$ cat src/rtl/am29761_rdctl.sv
// am29761_rdctl: read controller for am29761-style 256xN PROMs with dual
// active-low chip selects. Drives address and selects for WAIT cycles,
// captures q, and presents it with a one-cycle valid strobe.
// Optional feature macro: AM29761_RDCTL_BURST_EN (multi-word bursts via blen).
module am29761_rdctl #(
  parameter int unsigned WIDTH = 4,
  parameter int unsigned SIZE  = 8,
  parameter int unsigned WAIT  = 2
) (
  input  logic             clk,
  input  logic             rst,
  input  logic             req,
  input  logic [SIZE-1:0]  addr,
`ifdef AM29761_RDCTL_BURST_EN
  input  logic [SIZE-1:0]  blen,
`endif
  output logic             busy,
  output logic             valid,
  output logic             last,
  output logic [WIDTH-1:0] dout,
  output logic [SIZE-1:0]  a,
  output logic             cs1_,
  output logic             cs2_,
  input  logic [WIDTH-1:0] q
);

  localparam int unsigned CNT_W = 4;

  typedef enum logic {
    IDLE   = 1'b0,
    ACCESS = 1'b1
  } state_e;

  state_e           state_q;
  logic [CNT_W-1:0] cnt_q;
  logic [SIZE-1:0]  a_q;
  logic             cs_n_q;
  logic [WIDTH-1:0] dout_q;
  logic             valid_q;
  logic             last_q;
  logic             busy_q;
`ifdef AM29761_RDCTL_BURST_EN
  logic [SIZE-1:0]  rem_q;
`endif

  // Both selects always move together, so one register drives both pins.
  assign a     = a_q;
  assign cs1_  = cs_n_q;
  assign cs2_  = cs_n_q;
  assign dout  = dout_q;
  assign valid = valid_q;
  assign last  = last_q;
  assign busy  = busy_q;

  // Read FSM: accept request in IDLE, count access cycles, capture q.
  always_ff @(posedge clk) begin
    if (rst) begin
      state_q <= IDLE;
      cnt_q   <= '0;
      a_q     <= '0;
      cs_n_q  <= 1'b1;
      dout_q  <= '0;
      valid_q <= 1'b0;
      last_q  <= 1'b0;
      busy_q  <= 1'b0;
`ifdef AM29761_RDCTL_BURST_EN
      rem_q   <= '0;
`endif
    end else begin
      valid_q <= 1'b0;
      last_q  <= 1'b0;
      case (state_q)
        IDLE: begin
          if (req) begin
            a_q     <= addr;
            cs_n_q  <= 1'b0;
            cnt_q   <= CNT_W'(WAIT - 1);
            busy_q  <= 1'b1;
`ifdef AM29761_RDCTL_BURST_EN
            rem_q   <= blen;
`endif
            state_q <= ACCESS;
          end
        end
        ACCESS: begin
          if (cnt_q == '0) begin
            // q is only sampled here, while both selects are asserted.
            dout_q  <= q;
            valid_q <= 1'b1;
`ifdef AM29761_RDCTL_BURST_EN
            if (rem_q == '0) begin
              last_q  <= 1'b1;
              cs_n_q  <= 1'b1;
              busy_q  <= 1'b0;
              state_q <= IDLE;
            end else begin
              // Selects stay low; step to the next word, wrapping at the top.
              rem_q <= rem_q - SIZE'(1);
              a_q   <= a_q + SIZE'(1);
              cnt_q <= CNT_W'(WAIT - 1);
            end
`else
            last_q  <= 1'b1;
            cs_n_q  <= 1'b1;
            busy_q  <= 1'b0;
            state_q <= IDLE;
`endif
          end else begin
            cnt_q <= cnt_q - CNT_W'(1);
          end
        end
        default: state_q <= IDLE;
      endcase
    end
  end

endmodule
$ cat config.mk
export PLATFORM = asap7
export DESIGN_NAME = am29761_rdctl
export DESIGN_NICKNAME = d
export VERILOG_FILES = /design/src/rtl/am29761_rdctl.sv
export SDC_FILE = /design/constraint.sdc
export NUM_CORES = 1
export LEC_CHECK = 0
export BUFFER_PORTS_ARGS = -buffer_cell BUFx2_ASAP7_75t_R
export CAP_MARGIN = 20
export CORE_ASPECT_RATIO = 1.2
export CORE_UTILIZATION = 47
export CORNER = WC
export CTS_BUF_LIST = BUFx2_ASAP7_75t_R BUFx4_ASAP7_75t_R BUFx8_ASAP7_75t_R
export DETAILED_ROUTE_END_ITERATION = 16
export GPL_TIMING_DRIVEN = 0
export PLACE_DENSITY = 0.77
export SETUP_SLACK_MARGIN = 2.0
export SLEW_MARGIN = 20
export SYNTH_ARGS = -nofsm -noshare
export SYNTH_HDL_FRONTEND = slang
export SYNTH_SLANG_ARGS = --single-unit
$ cat constraint.sdc
# times in ps, capacitances in fF
create_clock -name clk -period 320 [get_ports clk]
set_clock_uncertainty 20 [all_clocks]
set_input_delay 64 -clock clk [delete_from_list [all_inputs] [get_ports clk]]
set_output_delay 64 -clock clk [all_outputs]
set_load 1 [all_outputs]
==> results of run 1 <==
[how the worst min path moves through the flow]
stage | end | start | cells after the start
after floorplan | state_q | rst | 1
after global placement | cs1_ | cs1_ | 1
after detailed placement | cs1_ | cs1_ | 1
after CTS | dout[0] | q[0] | 2
after global routing | cnt_q[1] | req | 3
final | cnt_q[1] | req | 3
[where the power goes]
group / switching (mW) / internal [mW] / total (mW)
clock: 0.0171 / 0.0158 / 0.0329
combinational: 0.0121 / 0.0181 / 0.0304
sequential: 0.00123 / 0.0629 / 0.0642
[critical path: stages (launching register included)]
cell and delay, ps:
DFFHQNx1 89, BUFx6f 39, NAND2x2 21, BUFx6f 31, OR2x2 28, OA211x2 40
BUFx6f 24
[registers in the layout (all words and copies together), names as in the netlist]
signal and count:
a 8, dout 4, cs1_ 1, cnt_q 4, state_q 1, last 1
busy 1
[final cells by class]
class	instances	share of cell area
sequential	20	0.330
multi-input combinational	42	0.261
timing repair buffer	40	0.166
buffer	14	0.0990
tap	42	0.0693
inverter	21	0.0528
clock buffer	4	0.0223
[cell families (layout without fill, tap and decap cells)]
family	count (synthesis)	count (layout)	synth area share
AOI/OAI and AO/OA	20	20	0.181
DFF	20	20	0.442
buffers and inverters	36	79	0.208
and+or+nand+nor	22	22	0.168
[per-layer routing]
metal	up-vias	routed length, um
M1	395	-
M2	456	79
M3	49	112
M4	25	19
M5	0	16
M6	0	0
M7	-	0
[timing repair]
action | CTS | global route
pin swaps | 0 | 0
gates resized for setup | 0 | 1
setup buffers | 3 | 1
hold buffers | 1 | 4
endpoints found under the hold margin | 1 | 4
setup endpoints to repair | 6 | 4
[cell usage after synthesis]
master / n
INVx1: 21
DFFHQNx1: 20
BUFx6f: 10
OA211x2: 10
OR2x2: 8
BUFx2: 5
AO22x2: 4
OA21x2: 4
OR3x1: 2
AND2x2: 1
AND3x1: 1
AND4x1: 1
AND4x2: 1
AND5x1: 1
AOI21x1: 1
NAND2x1: 1
NAND2x2: 1
NAND3x1: 1
NOR2x1: 1
OAI21x1: 1
OR4x1: 1
OR4x2: 1
OR5x2: 1
==> impl_results.md, run 1 <==
- Clock Sinks: 20
- Sequential fraction of the synthesis area: 0.442
- Fin. Hold Viols: 0
- Crit path launch: state_q
- GRT M3 Usage: 0.119
- H-tree Lvls: 1
- Fin util: 0.648
- Remaining DRCs: 0
- Post-synth top area share: 0.442
- CP Capture Type: flip-flop
- Slew margin rel.: 0.750
- Achievable Freq: 3230 MHz
- Die ar.: about 53 um^2
- Post-DR vias/cell: 5.05
- Clk buf depth: 2
- Worst setup path endpoint: a[6]
- Area growth, synth to finish: 34.1%
- Routing usage on M4: 0.0249
- Critical path class: flip-flop to flip-flop
- Syn Nets: 113
- Port bufs: 31
- VDD IR-drop max: 0.00379 V
- Yosys Warn Count: 1
- Placed Area: roughly 17 um^2
- Drt total wl: 226 um
- CTS tree: done
- Data required time of the worst path: roughly 350 ps
- Share of layout cells above drive strength 1: 0.638
- Global Route Usage Sum: 0.0566
- Fin crit period: 310 ps
- CTS buffer count: 3
- Worst Hold Class: input pin to flip-flop
- Max-cap violations: 0
- Grt peak-use layer: M3
- Worst hold margin: 15.6 ps
- Number of inserted diodes: 0
- Reg area: just under 6 um^2
- Setup violators final: 0
- Worst skew pair latency: between 60 and 70 ps
- Post-Place Setup Slack: -5.29 ps
- Pre-antenna DRT Iters: 3
- R2R setup slack: between 10 and 15 ps
- Final WS setup: 10.3 ps
- Worst-Margin Slew: 80.1 ps
- Post-Syn Area: 13.2 um^2
- IO Count: 32
- Largest net degree at the start of global routing: 12
- Grt M2 use: 0.107
- Detail Placement HPWL: 169 um
- Starting Density: 0.484
- Final Cell Area: 17.7 um^2
- Syn Inst Count: 98
- DR vias: 925
- Final ANT Viol Nets: 0
- Vias in the first global route: 954
- WL per Instance: ~1.2 um
- Post-synthesis cell type with the largest combined area: DFFHQNx1
- Type of origin of the critical path: flip-flop
- RR Endpoint: a[6]
- Critical path arrival: 341 ps
- Multi-input gate area: 4.61 um^2
- Non-Filler Instances: between 150 and 200
- # fillers: 152
- Core Region: 27.3 um^2
- Die H: 7.80 um
- Setup Total Neg Slack: 0 ps
- Power Total: 0.127 mW
- Starting DRC count in detailed routing: 19
- Worst reg2reg path depth: 6
- RSZ-0062 raised after global routing: false
- Root Driver: BUFx2
- Mean area per synthesized cell: between 0.1 and 0.15 um^2
- Commonest non-fill, non-tap cell in the layout: BUFx2
- Synth area leaders: DFFHQNx1 44%, BUFx6f 11%, OA211x2 8.8%
- Worst Path Max Fanout: 10
- Final Cycle Share: 0.968
- Power Dens Cells: 7210 mW/mm^2
- Leakage: 236 nW
- Gp weighted congestion: 0.467
- Worst-path clk slew: between 50 and 60 ps
- Most frequent cells in the layout: 46 x BUFx2, 20 x INVx1, 20 x DFFHQNx1
- Status: completed
- Origin of the critical flop-to-flop path: state_q
- Die span in x: slightly below 7 um
- Fin nets: 157
- Total gr overflow: 0
- Final Max Slew Viols: 0
- Synth cell types: 23
- First-pass GRT wire length: 381 um
- Synth Register Bits: 20
- Placed Instances: 171
- # rows: 21
Power figures use the tool's default switching activity.
==> run 2: changes to the inputs <==
--- a/config.mk
+++ b/config.mk
@@ -12,7 +12,6 @@
 export CORNER = WC
 export CTS_BUF_LIST = BUFx2_ASAP7_75t_R BUFx4_ASAP7_75t_R BUFx8_ASAP7_75t_R
 export DETAILED_ROUTE_END_ITERATION = 16
-export GPL_TIMING_DRIVEN = 0
 export PLACE_DENSITY = 0.77
 export SETUP_SLACK_MARGIN = 2.0
 export SLEW_MARGIN = 20
==> impl_results.md, run 2 (synthesis gave the netlist of run 1 again) <==
- Status: completed (unchanged)
- Clk buf depth: 2 (unchanged)
- Share of layout cells above drive strength 1: 0.600 (was 0.638)
- Slew margin rel.: 0.761 (was 0.750)
- Type of origin of the critical path: flip-flop (unchanged)
- Min-Delay Path Depth: 3 (unchanged)
- Port bufs: 31 (unchanged)
- Final Cycle Share: 0.949 (was 0.968)
- Worst reg2reg path depth: 4 (was 6)
- CTS tree: done (unchanged)
- Drt total wl: 201 um (was 226 um)
- CTS buffer count: 3 (unchanged)
- Leakage: 188 nW (was 236 nW)
- Max-cap violations: 0 (unchanged)
- Post-Place Setup Slack: 25.0 ps (was -5.29 ps)
- RSZ-0062 raised after global routing: false (unchanged)
- Post-DR vias/cell: 5.05 (about the same)
- P_sw: 0.0296 mW (was 0.0304 mW)
- Worst Path Max Fanout: 5 (was 10)
- Detail Placement HPWL: 163 um (was 169 um)
- Final WS setup: 16.3 ps (was 10.3 ps)
- Worst-Margin Slew: 76.4 ps (was 80.1 ps)
- Most frequent cells in the layout: 45 x BUFx2, 21 x INVx1, 20 x DFFHQNx1 (was 46 x BUFx2, 20 x INVx1, 20 x DFFHQNx1)
- Number of inserted diodes: 0 (unchanged)
- First-pass GRT wire length: 313 um (was 381 um)
- Pre-antenna DRT Iters: 2 (was 3)
- Max reg flops: 8 (unchanged)
- Achievable Freq: 3290 MHz (was 3230 MHz)
- Cell internal pwr: 0.0848 mW (was 0.0968 mW)
- Fin. Hold Viols: 0 (unchanged)
- H-tree Lvls: 1 (unchanged)
- Power Dens Cells: 7150 mW/mm^2 (was 7210 mW/mm^2)
- Area growth, synth to finish: 21.6% (was 34.1%)
- DRT M2 WL: 72 um (was 79 um)
- Power Total: 0.115 mW (was 0.127 mW)
- Worst skew pair latency: 69 ps (was 68 ps)
- Critical path arrival: 330 ps (was 341 ps)
- Root Driver: BUFx2 (unchanged)
- Gp weighted congestion: 0.467 (about the same)
- Global Route Usage Sum: 0.0475 (was 0.0566)
- CP Capture Type: flip-flop (unchanged)
- Starting Density: 0.484 (unchanged)
- Worst-path clk slew: 55 ps (was 51 ps)
- Commonest non-fill, non-tap cell in the layout: BUFx2 (unchanged)
- # rows: 21 (unchanged)
- WL per Instance: 1.17 um (was 1.23 um)
- Sequential power share: 0.561 (was 0.504)
- M3 routed WL: 90 um (was 112 um)
- Vias in the first global route: 851 (was 954)
- Die ar.: 53.3 um^2 (unchanged)
- R2R setup slack: 16 ps (was 10 ps)
- Data required time of the worst path: 346 ps (was 352 ps)
- DR vias: 869 (was 925)
- Fin nets: 146 (was 157)
- VDD IR-drop max: 0.00346 V (was 0.00379 V)
- Die H: 7.80 um (unchanged)
- Non-Filler Instances: 172 (was 183)
- Setup violators final: 0 (unchanged)
- Largest net degree at the start of global routing: 13 (was 12)
- Switching Fraction: 0.258 (was 0.239)
- Remaining DRCs: 0 (unchanged)
- Setup Total Neg Slack: 0 ps (unchanged)
- Core Region: 27.3 um^2 (unchanged)
- Fin crit period: 304 ps (was 310 ps)
- Clock power share: 0.230 (was 0.258)
- Final ANT Viol Nets: 0 (unchanged)
- IO Count: 32 (unchanged)
- Final Max Slew Viols: 0 (unchanged)
- Worst Hold Class: input pin to flip-flop (unchanged)
- Total gr overflow: 0 (unchanged)
- Worst hold margin: 16.5 ps (was 15.6 ps)
- Die span in x: 6.83 um (unchanged)
- DR WL M4: 17 um (was 19 um)
- Critical path class: flip-flop to flip-flop (unchanged)
- Placed Instances: 161 (was 171)
- Combinational share of power: 0.208 (was 0.238)
- Starting DRC count in detailed routing: 30 (was 19)
- Clock Sinks: 20 (unchanged)
[run 2: cell count changes in the layout (fill, tap and decap cells not counted), sizes merged]
cell,delta
INV,+1
BUF,-12
[run 2: per-layer routing]
metal | vias up | share of wire | track usage
M2 | 425 | 0.36 | 0.0855
M1 | 373 | - | -
M7 | - | 0 | 0
M6 | 0 | 0 | 0
M5 | 0 | 0.10 | 0.0317
M3 | 45 | 0.45 | 0.0933
M4 | 26 | 0.085 | 0.0240
[run 2: worst paths after layout]
kind,end,start
setup / recovery,cnt_q[1],cnt_q[0]
hold / removal,cnt_q[1],req
setup reg to reg,cnt_q[1],cnt_q[0]
hold reg to reg,dout[1],dout[1]
[run 2: through the flow]
stage,area [um^2],util
after global placement,15.2,0.559
after global routing,16.0,0.588
after floorplan,13.2,-
final,16.0,0.588
after detailed placement,15.2,0.559
after CTS,15.6,0.572
[run 2: power groups by stage]
stage,Clock (mW),Sequential [mW],Combinational (mW)
CTS,0.0267,0.0644,0.0232
detailed placement,0,0.0668,0.0230
floorplan,0,0.0670,0.0204
global placement,0,0.0668,0.0228
finish,0.0264,0.0643,0.0239
global route,0.0289,0.0645,0.0252
[run 2: area by class of cell]
class | instances | area (um^2)
Sequential cell | 20 | 5.83
Tap cell | 42 | 1.22
Multi-Input combinational cell | 42 | 4.61
Clock inverter | 1 | 0.0729
Inverter | 21 | 0.919
Clock buffer | 3 | 0.219
Fill cell | 158 | 11.2
Timing Repair Buffer | 43 | 3.15
[run 2: what timing repair did]
action / 4_1_cts / 5_1_grt
endpoints found under the hold margin: 1 / 4
setup buffers: 0 / 2
hold buffers: 1 / 4
endpoints found under the setup margin: 0 / 3
gates resized for setup: 0 / 0
[run 2: worst max-delay path, cell delays in order (launching register included)]
cell and delay, ps:
DFFHQNx1 94, BUFx2 44, INVx1 18, OR5x2 82, NAND3x1 23
